[config.mk]
export PLATFORM = asap7
export DESIGN_NAME = rightshift_seq_flat
export DESIGN_NICKNAME = d
export VERILOG_FILES = /design/src/rtl/alu_shift_pkg.sv /design/src/rtl/rightshift_seq_if.sv /design/src/rtl/rshift_stage.sv /design/src/rtl/rightshift_seq.sv /design/src/flat_wrapper.sv
export SDC_FILE = /design/constraint.sdc
export NUM_CORES = 1
export LEC_CHECK = 0
export ABC_CLOCK_PERIOD_IN_PS = 573
export BUFFER_PORTS_ARGS = -buffer_cell BUFx4_ASAP7_75t_R
export CAP_MARGIN = 15
export CORE_MARGIN = 1.2
export CORE_UTILIZATION = 45
export CORNER = WC
export DETAILED_ROUTE_END_ITERATION = 10
export PLACE_DENSITY = 0.78
export SETUP_SLACK_MARGIN = 20.0
export SKIP_CTS_REPAIR_TIMING = 1
export SLEW_MARGIN = 20
export SYNTH_ARGS = -nofsm -noshare
export SYNTH_HDL_FRONTEND = slang
export SYNTH_SLANG_ARGS = --single-unit
[constraint.sdc]
# times in ps, capacitances in fF
create_clock -name clk -period 573 [get_ports clk]
set_clock_uncertainty 10 [all_clocks]
set_input_delay 85.95 -clock clk [delete_from_list [all_inputs] [get_ports clk]]
set_output_delay 85.95 -clock clk [all_outputs]
set_load 3 [all_outputs]
[src/rtl/alu_shift_pkg.sv]
// Shared types and sizes for the ALU shifter units.
package alu_shift_pkg;

    typedef enum logic [1:0] {
        IDLE  = 2'd0,
        SHIFT = 2'd1,
        DONE  = 2'd2
    } shift_state_t;

    localparam int SHIFT_WIDTH  = 32;
    localparam int SHIFT_STAGES = 5;

endpackage

[src/rtl/rightshift_seq_if.sv]
// Operand/result handshake bundle for the sequential right shifter.
interface rightshift_seq_if
    import alu_shift_pkg::*;
#(
    parameter int WIDTH = SHIFT_WIDTH,
    parameter int SHW   = SHIFT_STAGES
);
    logic             in_valid;
    logic             in_ready;
    logic [WIDTH-1:0] a;
    logic [SHW-1:0]   b;
    logic             arith;
    logic             out_valid;
    logic             out_ready;
    logic [WIDTH-1:0] out;

    // Requester/consumer side.
    modport master (
        output in_valid, a, b, arith, out_ready,
        input  in_ready, out_valid, out
    );

    // Shifter side.
    modport slave (
        input  in_valid, a, b, arith, out_ready,
        output in_ready, out_valid, out
    );
endinterface

[src/rtl/rshift_stage.sv]
// One barrel stage: shifts d right by 2**stg when en is set, filling with fill.
module rshift_stage
    import alu_shift_pkg::*;
#(
    parameter int WIDTH = SHIFT_WIDTH,
    parameter int SHW   = SHIFT_STAGES,
    parameter int STW   = $clog2(SHW)
) (
    input  logic [WIDTH-1:0] d,
    input  logic [STW-1:0]   stg,
    input  logic             en,
    input  logic             fill,
    output logic [WIDTH-1:0] q
);
    localparam logic [WIDTH-1:0] ONES = '1;

    // Select the shift distance for the current stage and merge in the fill bits.
    always_comb begin
        q = d;
        if (en) begin
            for (int i = 0; i < SHW; i++) begin
                if (stg == STW'(i)) begin
                    q = (d >> (1 << i)) | ({WIDTH{fill}} & ~(ONES >> (1 << i)));
                end
            end
        end
    end
endmodule

[src/rtl/rightshift_seq.sv]
// Sequential right shifter: resolves one bit of the shift amount per clock.
//   state | meaning
//   IDLE  | ready for a new operand, in_ready=1
//   SHIFT | applying barrel stage stg (1,2,4,8,16)
//   DONE  | result held on out until consumer takes it
module rightshift_seq
    import alu_shift_pkg::*;
#(
    parameter int WIDTH = SHIFT_WIDTH,
    parameter int SHW   = SHIFT_STAGES
) (
    input  logic            clk,
    input  logic            rst_n,
    rightshift_seq_if.slave bus
);
    localparam int STW = $clog2(SHW);

    shift_state_t     state_q, state_d;
    logic [STW-1:0]   stg_q, stg_d;
    logic [WIDTH-1:0] a_q, a_d;
    logic [SHW-1:0]   b_q, b_d;
    logic             fill_q, fill_d;
    logic [WIDTH-1:0] stage_out;

    rshift_stage #(
        .WIDTH (WIDTH),
        .SHW   (SHW),
        .STW   (STW)
    ) u_stage (
        .d    (a_q),
        .stg  (stg_q),
        .en   (b_q[stg_q]),
        .fill (fill_q),
        .q    (stage_out)
    );

    // Next-state and datapath update; sign is sampled once at capture.
    always_comb begin
        state_d = state_q;
        stg_d   = stg_q;
        a_d     = a_q;
        b_d     = b_q;
        fill_d  = fill_q;
        unique case (state_q)
            IDLE: begin
                if (bus.in_valid) begin
                    a_d     = bus.a;
                    b_d     = bus.b;
                    fill_d  = bus.arith & bus.a[WIDTH-1];
                    stg_d   = '0;
                    state_d = SHIFT;
                end
            end
            SHIFT: begin
                a_d = stage_out;
                if (stg_q == STW'(SHW - 1)) begin
                    state_d = DONE;
                end else begin
                    stg_d = stg_q + 1'b1;
                end
            end
            DONE: begin
                if (bus.out_ready) begin
                    state_d = IDLE;
                end
            end
            default: state_d = IDLE;
        endcase
    end

    // State and data registers with synchronous active-low reset.
    always_ff @(posedge clk) begin
        if (!rst_n) begin
            state_q <= IDLE;
            stg_q   <= '0;
            a_q     <= '0;
            b_q     <= '0;
            fill_q  <= 1'b0;
        end else begin
            state_q <= state_d;
            stg_q   <= stg_d;
            a_q     <= a_d;
            b_q     <= b_d;
            fill_q  <= fill_d;
        end
    end

    assign bus.in_ready  = (state_q == IDLE);
    assign bus.out_valid = (state_q == DONE);
    assign bus.out       = a_q;
endmodule

[src/flat_wrapper.sv]
// flat-port wrapper written by rule: the top's interface ports become plain ports
module rightshift_seq_flat import alu_shift_pkg::*;
#(
    parameter int WIDTH = SHIFT_WIDTH,
    parameter int SHW   = SHIFT_STAGES
)
  (clk, rst_n, bus_in_valid, bus_a, bus_b, bus_arith, bus_out_ready, bus_in_ready, bus_out_valid, bus_out);
  rightshift_seq_if #(.WIDTH(WIDTH), .SHW(SHW)) bus_i ();
  input  logic clk;
  input  logic rst_n;
  input wire logic [$bits(bus_i.in_valid)-1:0] bus_in_valid;
  input wire logic [$bits(bus_i.a)-1:0] bus_a;
  input wire logic [$bits(bus_i.b)-1:0] bus_b;
  input wire logic [$bits(bus_i.arith)-1:0] bus_arith;
  input wire logic [$bits(bus_i.out_ready)-1:0] bus_out_ready;
  output wire logic [$bits(bus_i.in_ready)-1:0] bus_in_ready;
  output wire logic [$bits(bus_i.out_valid)-1:0] bus_out_valid;
  output wire logic [$bits(bus_i.out)-1:0] bus_out;
  assign bus_i.in_valid = bus_in_valid;
  assign bus_i.a = bus_a;
  assign bus_i.b = bus_b;
  assign bus_i.arith = bus_arith;
  assign bus_i.out_ready = bus_out_ready;
  assign bus_in_ready = bus_i.in_ready;
  assign bus_out_valid = bus_i.out_valid;
  assign bus_out = bus_i.out;
  rightshift_seq #(.WIDTH(WIDTH), .SHW(SHW)) u_core (.clk(clk), .rst_n(rst_n), .bus(bus_i));
endmodule
[asap7_excerpts/config.mk]
# Excerpt of asap7/config.mk
# A value set with ?= is a default, which the design's own settings replace.
export DONT_USE_CELLS          = *x1p*_ASAP7* *xp*_ASAP7*
export DONT_USE_CELLS          += SDF* ICG*
export PLACE_DENSITY ?= 0.60
export MIN_ROUTING_LAYER       ?= M2
export MIN_CLK_ROUTING_LAYER   ?= M4
export MAX_ROUTING_LAYER       ?= M7
[asap7_excerpts/tech.lef]
# Excerpt of asap7/lef/asap7_tech_1x_201209.lef
LAYER M1
  TYPE ROUTING ;
  DIRECTION VERTICAL ;
  PITCH 0.036 ;
  WIDTH 0.018 ;
END M1
LAYER M2
  TYPE ROUTING ;
  DIRECTION HORIZONTAL ;
  WIDTH 0.018 ;
  PITCH 0.045 0.036 ;
END M2
LAYER M3
  TYPE ROUTING ;
  DIRECTION VERTICAL ;
  PITCH 0.036 ;
  WIDTH 0.018 ;
END M3
LAYER M4
  TYPE ROUTING ;
  DIRECTION HORIZONTAL ;
  PITCH 0.048 ;
  WIDTH 0.024 ;
END M4
LAYER M5
  TYPE ROUTING ;
  DIRECTION VERTICAL ;
  PITCH 0.048 ;
  WIDTH 0.024 ;
END M5
LAYER M6
  TYPE ROUTING ;
  DIRECTION HORIZONTAL ;
  PITCH 0.064 ;
  WIDTH 0.032 ;
END M6
LAYER M7
  TYPE ROUTING ;
  DIRECTION VERTICAL ;
  PITCH 0.064 ;
  WIDTH 0.032 ;
  TYPE ROUTING ;
  DIRECTION VERTICAL ;
END M7
# Excerpt of asap7/lef/asap7sc7p5t_28_R_1x_220121a.lef
SITE asap7sc7p5t
  CLASS CORE ;
  SIZE 0.054 BY 0.270 ;
END asap7sc7p5t
[asap7_excerpts/setRC.tcl]
# Excerpt of asap7/setRC.tcl
# Resistance in kohm and capacitance in fF, per um of wire. Final timing uses extracted values instead.
set_layer_rc -layer M2 -resistance 4.62311E-02 -capacitance 1.84542E-01
set_layer_rc -layer M3 -resistance 3.63251E-02 -capacitance 1.53955E-01
set_layer_rc -layer M4 -resistance 2.03083E-02 -capacitance 1.89434E-01
set_layer_rc -layer M5 -resistance 1.93005E-02 -capacitance 1.71593E-01
set_layer_rc -layer M6 -resistance 1.18619E-02 -capacitance 1.76146E-01
set_layer_rc -layer M7 -resistance 1.25311E-02 -capacitance 1.47030E-01
set_wire_rc -signal -resistance 3.23151E-02 -capacitance 1.73323E-01
set_wire_rc -clock -resistance 5.13971E-02 -capacitance 1.44549E-01
[asap7_excerpts/cells.lib]
/* Excerpt of the cell library that the flow read, with its values unchanged. It holds, for a
   selection of cell families, the type with the most instances after synthesis of run 1. It also
   covers part of the worst setup path after layout of run 1. Some of that path's arcs have their
   delay table, in full. All files have the units and conditions of the first. Other cells,
   attributes and tables are omitted. */
/* asap7/lib/NLDM/asap7sc7p5t_AO_RVT_SS_nldm_211120.lib.gz */
library (asap7sc7p5t_AO_RVT_SS_nldm_211120) {
  delay_model : table_lookup;
  capacitive_load_unit (1,ff);
  leakage_power_unit : "1pW";
  time_unit : "1ps";
  voltage_unit : "1V";
  nom_temperature : 100;
  nom_voltage : 0.63;
  operating_conditions (PVT_0P63V_100C) {
    process : 1;
    temperature : 100;
    voltage : 0.63;
  }
  cell (AO21x1_ASAP7_75t_R) {
    area : 0.08748;
    leakage_power () {
      value : 1595.57;
    }
    pin (Y) {
      direction : output;
      function : "(A1 * A2) + (B)";
    }
    pin (A1) {
      direction : input;
      capacitance : 0.514506;
    }
    pin (A2) {
      direction : input;
      capacitance : 0.528252;
    }
    pin (B) {
      direction : input;
      capacitance : 0.529141;
    }
  }
}
/* asap7/lib/NLDM/asap7sc7p5t_INVBUF_RVT_SS_nldm_220122.lib.gz */
library (asap7sc7p5t_INVBUF_RVT_SS_nldm_211120) {
  lu_table_template (delay_template_7x7_x1) {
    variable_1 : input_net_transition;
    variable_2 : total_output_net_capacitance;
  }
  cell (BUFx2_ASAP7_75t_R) {
    area : 0.0729;
    leakage_power () {
      value : 1885.9;
    }
    pin (Y) {
      direction : output;
      function : "A";
    }
    pin (A) {
      direction : input;
      capacitance : 0.5065;
    }
  }
  cell (BUFx6f_ASAP7_75t_R) {
    area : 0.1458;
    pin (Y) {
      direction : output;
      function : "A";
      timing () {
        related_pin : "A";
        timing_sense : positive_unate;
        timing_type : combinational;
        cell_fall (delay_template_7x7_x1) {
          index_1 ("5, 10, 20, 40, 80, 160, 320");
          index_2 ("2.88, 5.76, 11.52, 23.04, 46.08, 92.16, 184.32");
          values ( \
            "23.4347, 26.8166, 32.4494, 42.4492, 61.4884, 99.0754, 174.014", \
            "25.3251, 28.6431, 34.2268, 44.2316, 63.2571, 100.827, 175.808", \
            "28.8082, 32.1925, 37.8381, 47.8333, 66.8814, 104.484, 179.415", \
            "35.6888, 39.0962, 44.7122, 54.6717, 73.7153, 111.175, 186.126", \
            "45.8207, 49.4843, 55.4354, 65.6246, 84.6795, 122.125, 197.015", \
            "59.1864, 63.2342, 69.599, 80.1976, 99.4632, 136.81, 211.456", \
            "76.2117, 80.7925, 87.8708, 99.0524, 118.571, 156.154, 230.7" \
          );
        }
      }
    }
    pin (A) {
      direction : input;
      capacitance : 1.11924;
    }
  }
  cell (INVx1_ASAP7_75t_R) {
    area : 0.04374;
    leakage_power () {
      value : 707.158;
    }
    pin (Y) {
      direction : output;
      function : "!A";
    }
    pin (A) {
      direction : input;
      capacitance : 0.578766;
    }
  }
}
/* asap7/lib/NLDM/asap7sc7p5t_OA_RVT_SS_nldm_211120.lib.gz */
library (asap7sc7p5t_OA_RVT_SS_nldm_211120) {
  cell (OA211x2_ASAP7_75t_R) {
    area : 0.11664;
    leakage_power () {
      value : 2244.72;
    }
    pin (Y) {
      direction : output;
      function : "(A1 * B * C) + (A2 * B * C)";
    }
    pin (A1) {
      direction : input;
      capacitance : 0.452518;
    }
    pin (A2) {
      direction : input;
      capacitance : 0.481403;
    }
    pin (B) {
      direction : input;
      capacitance : 0.364942;
    }
    pin (C) {
      direction : input;
      capacitance : 0.375156;
    }
  }
}
/* asap7/lib/NLDM/asap7sc7p5t_SEQ_RVT_SS_nldm_220123.lib */
library (asap7sc7p5t_SEQ_RVT_SS_nldm_220123) {
  cell (DFFHQNx1_ASAP7_75t_R) {
    area : 0.2916;
    leakage_power () {
      value : 3148.24;
    }
    pin (QN) {
      direction : output;
      function : "IQN";
    }
    pin (CLK) {
      direction : input;
      capacitance : 0.446638;
    }
    pin (D) {
      direction : input;
      capacitance : 0.524726;
    }
    ff (IQN,IQNN) {
      clocked_on : "CLK";
      next_state : "!D";
    }
  }
}
/* asap7/lib/NLDM/asap7sc7p5t_SIMPLE_RVT_SS_nldm_211120.lib.gz */
library (asap7sc7p5t_SIMPLE_RVT_SS_nldm_211120) {
  lu_table_template (delay_template_7x7_x1) {
    variable_1 : input_net_transition;
    variable_2 : total_output_net_capacitance;
  }
  cell (OR3x1_ASAP7_75t_R) {
    area : 0.08748;
    pin (Y) {
      direction : output;
      function : "(A) + (B) + (C)";
      timing () {
        related_pin : "B";
        timing_sense : positive_unate;
        timing_type : combinational;
        cell_fall (delay_template_7x7_x1) {
          index_1 ("5, 10, 20, 40, 80, 160, 320");
          index_2 ("0.72, 1.44, 2.88, 5.76, 11.52, 23.04, 46.08");
          values ( \
            "42.4077, 47.9222, 56.9502, 72.4398, 101.04, 156.972, 268.35", \
            "43.5176, 49.032, 58.0555, 73.559, 102.169, 158.074, 269.471", \
            "45.6194, 51.1394, 60.1678, 75.676, 104.29, 160.214, 271.598", \
            "49.9718, 55.5064, 64.4964, 80.0209, 108.62, 164.55, 275.939", \
            "57.4705, 63.2275, 72.5394, 88.192, 116.881, 172.776, 284.184", \
            "68.266, 74.3146, 83.9435, 100.062, 129.31, 185.488, 296.961", \
            "84.5039, 91.0734, 101.278, 117.925, 147.395, 203.894, 316.015" \
          );
        }
      }
    }
    pin (A) {
      direction : input;
      capacitance : 0.549179;
    }
    pin (B) {
      direction : input;
      capacitance : 0.510903;
    }
    pin (C) {
      direction : input;
      capacitance : 0.511424;
    }
  }
}
; Use of the excerpt's cells after synthesis of run 1
[synth_cells_by_type]
columns = cell_type, n, total_area_um2
row1 = AO21x1, 57, 4.986
row2 = BUFx2, 47, 3.426
row3 = OA211x2, 44, 5.132
row4 = DFFHQNx1, 43, 12.539
row5 = INVx1, 37, 1.618
row6 = OR3x1, 35, 3.062
row7 = BUFx6f, 8, 1.166
row8 = types not in the excerpt (27), 239, 26.521
row9 = total, 510, 58.451

; Worst setup path after layout of run 1, arc by arc
; Extracted parasitics: loads include the wires, and delays are computed at the effective capacitance, not at the whole load.
[layout_path_start]
kind = reg-to-reg
launch_clk_at_ps = 84.2
[layout_path_arcs]
columns = cell_type, arc, edges, input_wire_delay_ps, in_slew_ps, load_fF, cell_delay_ps
row1 = DFFHQNx3, CLK to QN, rise to fall, 0.0, 40.4, 9.34, 145.5
row2 = BUFx6f, A to Y, fall to fall, 0.5, 79.8, 36.23, 68.2
row3 = OR3x1, B to Y, fall to fall, 4.6, 80.5, 12.16, 118.8
row4 = OA211x2, A2 to Y, fall to fall, 2.9, 138.4, 0.77, 80.8
row5 = AO21x1, A2 to Y, fall to fall, 0.1, 22.8, 0.96, 35.0
row6 = AOI221x1, B1 to Y, fall to rise, 0.1, 19.1, 0.55, 21.2
[layout_capture]
arrival_time_ps = 561.7
required_time_ps = 619.5
path_slack_ps = 57.7

==> impl_metrics.csv, run 1 <==
group,metric,value,unit
power_and_ir_drop,power_density,3550,mW/mm2
timing,hold_violations,0,
detailed_routing,vias,5056,
critical_path,start_kind,"flip-flop",
timing,setup_slack,57.7,ps
critical_path,worst_ep_arrival_time,562,ps
timing,report.final.slew_viol_count,0,
floorplanning,start_util,46.6,%
detailed_routing,ant_nets,0,
cts,clock_sinks,43,
critical_path,crit_path_end_kind,"flip-flop",
timing,tightest_slew,228,ps
power_and_ir_drop,ir_worst_vdd,1120,uV
critical_path,ff2ff_path_depth,5,
placement,placedInstanceArea,64.4,um2
logic_synthesis,synth-compound-area-share,41.6,%
logic_synthesis,synthesis.nets,552,
logic_synthesis,synth-xor-area-share,0,%
power_and_ir_drop,p_switching,0.0793,mW
logic_synthesis,ys_warn_count,1,
detailed_routing,drcViolationCount,0,
placement,dp_hpwl,1120,um
logic_synthesis,synth-adder-area-share,0,%
critical_path,path_cells,"BUFx6f > OR3x1 > OA211x2 > AO21x1 > AOI221x1",
logic_synthesis,syn_area,58.5,um2
logic_synthesis,synth_comb_area_leader,"compound AO/OA/AOI/OAI gates",
cells_and_area,antennaDiodeCount,0,
logic_synthesis,yosys.area_share.simple,24.1,%
detailed_routing,drtIter0Drc,131,
logic_synthesis,yosysSeqAreaShare,21.5,%
critical_path,cpPeakStageDelay,145,ps
timing,layout_worst_path_cycle_share,89.9,%
floorplanning,die_height,13.8,um
critical_path,crit_path_top_delay_cell,"DFFHQNx3",
floorplanning,ioPinCount,76,
cells_and_area,fillers,670,
cts,h-tree-depth,2,
detailed_routing,routedWlPerCell,2.38,um
timing,report.final.setup_viol,0,
power_and_ir_drop,clkPwrFrac,19.8,%
floorplanning,fp.dieArea,190,um2
timing,holdWs,32.9,ps
floorplanning,core,126,um2
timing,fin_tns_setup,0,ps
detailed_routing,routed_wl,1490,um
placement,dp.cells,617,
hold_path,hold_depth,3,
job,max-cap-violations,0,
power_and_ir_drop,seq_power_share,39.1,%
grt,grt_pass1_vias,4565,
timing,rsz0062_at_grt,"no",
timing,fmax,1.94,GHz
cts,cts_tree,"built",
placement,dp_worst_setup_slack,71.5,ps
cts,clkTransAtPathRegs,40,ps
floorplanning,die_width,13.8,um
logic_synthesis,yosys_register_bits,43,
critical_path,critical_path_required,619,ps
grt,grt_pass1_wl,2310,um
detailed_routing,wl_m3,728,um
cells_and_area,finalCoreUtilization,52.0,%
cells_and_area,layout_common_cells,"BUFx4, AO21x1, OA211x2, DFFHQNx1",
grt,grt_overflow,0,
cts,clk_root_buffer_cell,"BUFx4",
power_and_ir_drop,power.total,0.232,mW
power_and_ir_drop,pwr-share-comb,41.1,%
placement,port_buffers,75,
floorplanning,rows,41,
timing,slew_headroom,28.7,%
placement,place.gp.congestion,0.589,
critical_path,worst-path-max-fanout,46,
power_and_ir_drop,swShare,34.2,%
cts,insertion_delay,85,ps
critical_path,critical_path_class,"flip-flop to flip-flop",
cells_and_area,fin_area,65.3,um2
outcome,outcome,"complete, no violations",
timing,min_period,515,ps
power_and_ir_drop,p_int,0.151,mW
logic_synthesis,ys_types,34,
detailed_routing,wl_m2,531,um
cells_and_area,syn_to_final_growth,11.6,%
cells_and_area,final_common_cell,"BUFx4",
cells_and_area,drive_above_1_share,44.9,%
detailed_routing,via_per_inst,8.09,
logic_synthesis,syn_inst,510,
detailed_routing,highest_layer,"M6",
cells_and_area,fin_nets,584,
hold_path,min_path_type,"primary input to flip-flop",
grt,grt_use_total,9.22,%
cells_and_area,fin_cells,625,
grt,grt_max_degree,47,
cts,clockBufferDepth,2,
logic_synthesis,syn_area_per_cell,0.115,um2
power_and_ir_drop,p_leak,835,nW
detailed_routing,wl_m4,165,um
detailed_routing,dr.pass1.iters,4,
cts,cts_buffers,5,
==> area by class of cell <==
type	instances	area, um2	share of cell area [%]
Multi-Input combinational cell	359	38.4	58.8
Inverter	40	1.81	2.77
Clock buffer	8	0.904	1.39
Sequential cell	43	12.6	19.3
Timing Repair Buffer	93	9.19	14.1
Tap cell	82	2.39	3.66
==> critical path: cells and delay by family, from the launching register on <==
| family | cells | cell delay [ps] |
|---|---|---|
| flops | 1 | 145 |
| compound gates | 3 | 137 |
| simple gates | 1 | 119 |
| buf+inv | 1 | 68 |
==> state kept, by name, indices dropped and copies added, names as in the netlist <==
name,flops
u_core.bus.out,32
u_core.b_q,5
u_core.stg_q,3
u_core.state_q,2
u_core.fill_q,1
==> power groups by stage <==
stage               combinational [mW]  sequential, mW  clock [mW]
CTS                             0.0951          0.0904      0.0455
global placement                0.0941          0.0932           0
global route                    0.0993          0.0911      0.0475
finish                          0.0953          0.0905      0.0458
floorplan                       0.0778          0.0900           0
detailed placement              0.0949          0.0933           0
==> synth_stat cells, drive strengths merged <==
master	number	area share, %
DFFHQN	43	21
OR2	10	1.5
AOI21	15	3.0
AND3	15	2.2
AND4	6	1.0
AO22	8	1.8
AO21	58	8.7
NOR2	12	1.9
AO32	4	0.80
AO31	2	0.80
AO211	3	1.2
OR3	35	5.2
OA31	3	1.1
AND2	25	3.8
OAI21	2	0.40
AO221	2	0.50
OAI22	2	0.50
OA211	44	8.8
AOI211	1	0.30
NAND2	37	5.7
BUF	68	9.8
AO33	1	0.25
OA21	36	6.3
AOI221	14	4.9
OA22	9	2.2
OR4	15	2.6
INV	40	3.1
==> cell families after synthesis <==
family | after synthesis
AOI/OAI and AO/OA | 204
and+or+nand+nor | 155
DFF | 43
buffers and inverters | 108
==> layer usage <==
layer / vias up / GRT usage, %
M7: - / 0
M6: 0 / 0
M5: 3 / 2.46
M4: 57 / 2.29
M3: 422 / 18.9
M2: 2678 / 21.0
M1: 1896 / -
==> path summary, 6_finish.rpt <==
check                    start                end  slack (ps)
min reg2reg  u_core.bus.out[0]  u_core.bus.out[0]          81
min              bus_out_ready  u_core.state_q[1]          33
max reg2reg    u_core.stg_q[1]  u_core.bus.out[3]          58
max            u_core.stg_q[1]  u_core.bus.out[3]          58
(Power assumes the default switching activity.)
==> inputs of run 2 (changes only) <==
--- a/config.mk
+++ b/config.mk
@@ -18,4 +18,6 @@
 export SLEW_MARGIN = 20
 export SYNTH_ARGS = -nofsm -noshare
 export SYNTH_HDL_FRONTEND = slang
+export SYNTH_HIERARCHICAL = 1
+export SYNTH_MINIMUM_KEEP_SIZE = 0
 export SYNTH_SLANG_ARGS = --single-unit
==> run 2 against run 1 <==
Effect of this change:
- register-to-register slack worse by 56 ps
- sequential cell count did not move
- cell area is 9.4% higher
- die area grew 5.7%
- critical path depth is 8 higher
- non-clock buffer count up 12
- highest routed layer is now M5
- synthesized cell count is 14% higher
- power grew 7.3%
- worst hold slack improved by 13 ps
- critical path type unchanged
- clock power increased by 1%
- area after synthesis grew 6.9%
- combinational power rose by 29%
==> impl_metrics.csv, run 2 <==
group,metric,value,unit
outcome,outcome,"complete, no violations",
critical_path,worst-path-max-fanout,5,
power_and_ir_drop,power_density,3480,mW/mm2
cells_and_area,syn_to_final_growth,14.3,%
detailed_routing,vias,5796,
critical_path,r2r-start,"u_core/stg_q[0]",
cts,clock_sinks,43,
logic_synthesis,yosysTopAreaCellShare,20.1,%
cells_and_area,fin_cells,710,
floorplanning,rows,43,
cells_and_area,drive_above_1_share,50.6,%
logic_synthesis,syn_area_per_cell,0.108,um2
grt,grt_pass1_wl,2580,um
timing,fmax,1.75,GHz
cts,clk_root_buffer_cell,"BUFx4",
detailed_routing,wl_m2,611,um
critical_path,path_cells,"BUFx6f > NOR2x2 > AO21x1 > AO21x1 > AO21x2 > INVx3 > AO21x2 > AO21x1 > AO221x1 > OA211x2 > AND3x1 > AO21x1 > OA21x2",
logic_synthesis,yosys_register_bits,43,
placement,dp_worst_setup_slack,-23.8,ps
cts,clkTransAtPathRegs,38,ps
logic_synthesis,syn_area,62.5,um2
timing,layout_worst_path_cycle_share,99.7,%
critical_path,crit_start,"u_core/stg_q[0]",
logic_synthesis,ys_types,36,
logic_synthesis,syn_inst,580,
job,max-cap-violations,0,
critical_path,crit_path_end_kind,"flip-flop",
detailed_routing,wl_m4,209,um
timing,setup_slack,1.53,ps
critical_path,critical_path_required,647,ps
placement,dp_hpwl,1180,um
detailed_routing,routedWlPerCell,2.42,um
grt,grt_overflow,0,
critical_path,crit_path_frequent_cell,"AO21x1",
detailed_routing,drtIter0Drc,168,
power_and_ir_drop,ir_worst_vdd,1430,uV
floorplanning,core,136,um2
critical_path,cpPeakStageDelay,96,ps
placement,port_buffers,75,
floorplanning,die_height,14.2,um
cts,insertion_delay,89,ps
detailed_routing,dr.pass1.iters,4,
cts,clockBufferDepth,2,
cells_and_area,fillers,714,
logic_synthesis,async_reset_ff_share,0,%
cells_and_area,antennaDiodeCount,0,
timing,slew_headroom,28.6,%
critical_path,crit_path_top_delay_cell,"DFFHQNx1",
timing,min_period,571,ps
cells_and_area,fin_nets,665,
placement,place.gp.congestion,0.601,
cells_and_area,final_common_cell,"AO21x1",
cells_and_area,fin_area,71.4,um2
floorplanning,fp.dieArea,201,um2
cts,h-tree-depth,2,
power_and_ir_drop,power.total,0.248,mW
timing,rsz0062_at_grt,"yes",
detailed_routing,via_per_inst,8.16,
logic_synthesis,synth.most_common_cell,"AO21x1",
logic_synthesis,synthTopCellsByCount,"AO21x1, OA21x2, INVx1, DFFHQNx1, BUFx2",
timing,hold_violations,0,
logic_synthesis,synthTopCellsByArea,"DFFHQNx1, OA21x2, AO21x1, OA211x2, AND3x1",
critical_path,cp_num_buf_inv,2,
timing,tightest_slew,228,ps
logic_synthesis,synthesis.nets,622,
critical_path,worst_ep_arrival_time,646,ps
floorplanning,die_width,14.2,um
floorplanning,ioPinCount,76,
logic_synthesis,yosysSeqAreaShare,20.1,%
hold_path,min_path_type,"primary input to flip-flop",
critical_path,start_kind,"flip-flop",
logic_synthesis,ys_warn_count,34,
cells_and_area,finalCoreUtilization,52.5,%
timing,report.final.setup_viol,0,
detailed_routing,wl_m3,830,um
cts,cts_buffers,5,
logic_synthesis,ys.flop_type,"DFFHQNx1",
detailed_routing,ant_nets,0,
detailed_routing,routed_wl,1720,um
critical_path,critical_path_class,"flip-flop to flip-flop",
detailed_routing,drcViolationCount,0,
timing,report.final.slew_viol_count,0,
power_and_ir_drop,p_leak,978,nW
floorplanning,start_util,45.9,%
logic_synthesis,synth_top_area_cell,"DFFHQNx1",
grt,grt_max_degree,45,
grt,grt_pass1_vias,5158,
cts,cts_tree,"built",
placement,dp.cells,693,
cells_and_area,largest_reg_flops,32,
hold_path,min_from,"bus_b[2]",
placement,placedInstanceArea,68.6,um2
grt,grt_use_total,10.0,%
cells_and_area,layout_common_cells,"AO21x1, OA21x2, BUFx4, INVx1, DFFHQNx1",
critical_path,crit_family,"compound AO/OA/AOI/OAI gates",
## run 2: cell types whose count changed after synthesis, sizes merged, moves of 10 or more
cell    delta
AO221     +10
AND3      +24
OR4       -13
AOI21     -15
OA21      +48
AO21      +40
AOI221    -13
OR3       -12
AND2      +11
INV       +19
NAND2     -17
## run 2: logic make-up after synthesis
| group | count (synthesis) | synth area share (%) |
|---|---|---|
| AO/OA/AOI/OAI | 269 | 45.6 |
| XOR/XNOR | 1 | 0.257 |
| buffers and inverters | 130 | 14.1 |
| flip-flops | 43 | 20.1 |
| AND/OR/NAND/NOR | 137 | 19.9 |
## run 2: worst paths after layout
path | to | slack [ps] | depth (start not counted)
hold reg to reg | u_core/b_q[4] | 118 | 2
setup reg to reg | u_core/bus.out[8] | 2 | 13
setup / recovery | u_core/bus.out[8] | 2 | 13
hold / removal | u_core/b_q[2] | 46 | 2
## run 2: layout make-up
cell class | instances | area [um2] | share of cell area, %
clock buffer | 7 | 0.831 | 1.16
clock inverter | 1 | 0.0729 | 0.102
inverter | 59 | 2.87 | 4.02
multi-input combinational | 409 | 41.6 | 58.3
sequential | 43 | 12.6 | 17.6
tap | 86 | 2.51 | 3.51
timing repair buffer | 105 | 11.0 | 15.4
## run 2: layer usage
metal	share of wire (%)	GRT usage, %	up-vias
M1	-	-	2146
M2	36	22.4	3014
M3	48	20.5	564
M4	12	2.43	72
M5	3.7	3.00	0
M6	0	0	0
M7	0	0	-
## run 2: through the flow
stage	setup TNS, ps	hold WS, ps
2_1_floorplan	-44.6	116
3_3_place_gp	-23.3	115
3_5_place_dp	-91.6	116
4_1_cts	-129	43.7
5_1_grt	-25.7	40.7
6_report	0	46.2
## run 2: report_power, final
group / leakage (nW) / switching, mW / internal, mW / total (mW)
sequential: 121 / 0.00217 / 0.0772 / 0.0795
clock: 15.4 / 0.0252 / 0.0211 / 0.0463
combinational: 841 / 0.0560 / 0.0658 / 0.123
==> inputs of run 3 (changes only) <==
--- a/config.mk
+++ b/config.mk
@@ -5,6 +5,7 @@
 export SDC_FILE = /design/constraint.sdc
 export NUM_CORES = 1
 export LEC_CHECK = 0
+export ABC_AREA = 1
 export ABC_CLOCK_PERIOD_IN_PS = 573
 export BUFFER_PORTS_ARGS = -buffer_cell BUFx4_ASAP7_75t_R
 export CAP_MARGIN = 15
@@ -14,7 +15,6 @@
 export DETAILED_ROUTE_END_ITERATION = 10
 export PLACE_DENSITY = 0.78
 export SETUP_SLACK_MARGIN = 20.0
-export SKIP_CTS_REPAIR_TIMING = 1
 export SLEW_MARGIN = 20
 export SYNTH_ARGS = -nofsm -noshare
 export SYNTH_HDL_FRONTEND = slang
==> run 3 against run 2 <==
Effect of this change:
- setup slack gained 20 ps
- sequential power grew 2%
- routed wire length decreased by 1.3%
- area after synthesis up 11%
- register-to-register slack better by 20 ps
- sequential share of layout area fell by 1.4 points
- worst hold slack got worse by 19 ps
- clock power grew 22%
- cell area grew 8.9%
- non-clock buffer count is 2 lower
- sequential cell count stayed put
- critical path type unchanged
- critical endpoint is now u_core/bus.out[20]
- largest cell class unchanged
- highest routed layer unchanged
==> impl_metrics.csv, run 3 <==
group,metric,value,unit
outcome,outcome,"complete, no violations",
floorplanning,die_width,14.8,um
logic_synthesis,synthTopCellsByArea,"AOI21x1, DFFHQNx1, AO21x1, OAI21x1, NAND2x1",
grt,grt_pass1_wl,2700,um
critical_path,worst-path-max-fanout,12,
logic_synthesis,ys.flop_type,"DFFHQNx1",
timing,report.final.setup_viol,0,
detailed_routing,ant_nets,0,
critical_path,crit_path_end_kind,"flip-flop",
cells_and_area,drive_above_1_share,25.1,%
placement,dp_hpwl,1300,um
logic_synthesis,yosys_register_bits,43,
logic_synthesis,synth_top_area_cell,"AOI21x1",
timing,fmax,1.81,GHz
logic_synthesis,synth.most_common_cell,"AOI21x1",
cts,cts_hold_buf,0,
logic_synthesis,syn_area_per_cell,0.111,um2
cells_and_area,syn_to_final_growth,12.6,%
logic_synthesis,synthesis.nets,667,
grt,grt_use_m2,21.9,%
power_and_ir_drop,ir_worst_vdd,1490,uV
cells_and_area,largest_reg_flops,32,
timing,report.final.slew_viol_count,0,
hold_path,min_path_type,"primary input to flip-flop",
cts,clk_root_buffer_cell,"BUFx4",
placement,port_buffers,75,
critical_path,start_kind,"flip-flop",
floorplanning,core,150,um2
floorplanning,start_util,46.2,%
cts,cts_tree,"built",
critical_path,critical_path_required,625,ps
timing,slew_headroom,25.9,%
detailed_routing,routedWlPerCell,2.19,um
logic_synthesis,async_reset_ff_share,0,%
cts,insertion_delay,86,ps
floorplanning,fp.dieArea,219,um2
critical_path,critical_path_class,"flip-flop to flip-flop",
timing,layout_worst_path_cycle_share,96.3,%
detailed_routing,drcViolationCount,0,
timing,rsz0062_at_grt,"yes",
logic_synthesis,synthTopCellsByCount,"AOI21x1, INVx1, AO21x1, NAND2x1, NOR2x1",
timing,holdWs,27.1,ps
power_and_ir_drop,power_density,3370,mW/mm2
grt,grtUsagem3,19.6,%
grt,grt_use_total,9.57,%
detailed_routing,vias,5780,
cells_and_area,finalCoreUtilization,52.0,%
logic_synthesis,yosysTopAreaCellShare,22.0,%
floorplanning,ioPinCount,76,
cts,clock_sinks,43,
grt,grt_overflow,0,
cells_and_area,fin_nets,723,
critical_path,worst_ep_arrival_time,603,ps
logic_synthesis,ys_types,31,
detailed_routing,drtIter0Drc,155,
cells_and_area,fillers,756,
detailed_routing,routed_wl,1690,um
logic_synthesis,yosysSeqAreaShare,18.2,%
logic_synthesis,syn_inst,625,
cts,h-tree-depth,2,
cts,cts_buffers,5,
timing,tightest_slew,237,ps
logic_synthesis,syn_area,69.1,um2
floorplanning,die_height,14.8,um
cells_and_area,layout_common_cells,"AOI21x1, BUFx4, INVx1, AO21x1, NAND2x1",
grt,grt_max_degree,39,
grt,busiest_layer,"M2",
grt,use_m4,2.50,%
grt,grt_pass1_vias,5388,
power_and_ir_drop,p_leak,961,nW
detailed_routing,via_per_inst,7.49,
detailed_routing,dr.pass1.iters,4,
cts,clockBufferDepth,2,
logic_synthesis,ys_warn_count,34,
cells_and_area,final_common_cell,"AOI21x1",
job,max-cap-violations,0,
cts,clkTransAtPathRegs,45,ps
timing,hold_violations,0,
timing,min_period,552,ps
placement,place.gp.congestion,0.616,
floorplanning,rows,45,
cells_and_area,antennaDiodeCount,0,
run 3: layout make-up:
| class | instances | area (um2) | share of cell area [%] |
|---|---|---|---|
| Sequential cell | 43 | 12.6 | 16.1 |
| Multi-Input combinational cell | 447 | 47.5 | 61.1 |
| Clock buffer | 7 | 1.06 | 1.37 |
| Timing Repair Buffer | 103 | 10.0 | 12.9 |
| Clock inverter | 1 | 0.102 | 0.131 |
| Inverter | 81 | 3.86 | 4.97 |
| Tap cell | 90 | 2.62 | 3.38 |
run 3: path summary, 6_finish.rpt:
kind,from,to,slack [ps],cells after the start
max reg2reg,u_core/stg_q[0],u_core/bus.out[20],21,12
min,bus_a[13],u_core/bus.out[13],27,3
min reg2reg,u_core/bus.out[16],u_core/bus.out[16],88,2
max,u_core/stg_q[0],u_core/bus.out[20],21,12
run 3: worst max-delay path, stage by stage, from the launching register on:
cell      delay, ps
DFFHQNx1         96
BUFx3            45
AND2x2           37
NAND2x1          30
OAI22x1          39
BUFx5            61
NAND2x2          30
BUFx3            45
AOI21x1          24
AOI21x1          22
AND3x1           46
AOI21x1          20
AOI21x1          23
run 3: power breakdown:
part           internal [mW]  switching, mW  total (mW)  leakage [nW]
logic                 0.0505         0.0732       0.125           818
registers             0.0776        0.00370      0.0814           122
clock network         0.0295         0.0269      0.0563          21.8
run 3: cell families after synthesis:
logic type | share of synthesized area [%]
buffers and inverters | 13.0
DFF | 18.2
AOI/OAI and AO/OA | 45.5
and+or+nand+nor | 23.3
run 3: repair_timing:
item	CTS	global route
pin swaps	1	0
setup endpoints to repair	29	24
resized for setup	0	5
setup buffers	6	0
run 3: metal layers:
layer | wire length [um] | up-vias
M7 | 0 | -
M6 | 0 | 0
M5 | 53 | 0
M4 | 168 | 58
M3 | 835 | 411
M2 | 634 | 3107
M1 | - | 2204
run 3: per-stage QoR:
stage	worst slack, ps	power [mW]	TNS, ps	cell area [um2]	cells
after floorplan	30.3	0.183	0	69.1	625
after global placement	-14.6	0.206	-28.3	75.9	758
after detailed placement	-27.6	0.207	-77.4	75.9	758
after CTS	23.6	0.261	0	77.6	772
after global routing	3.46	0.270	0	77.7	772
final	21.5	0.262	0	77.7	772
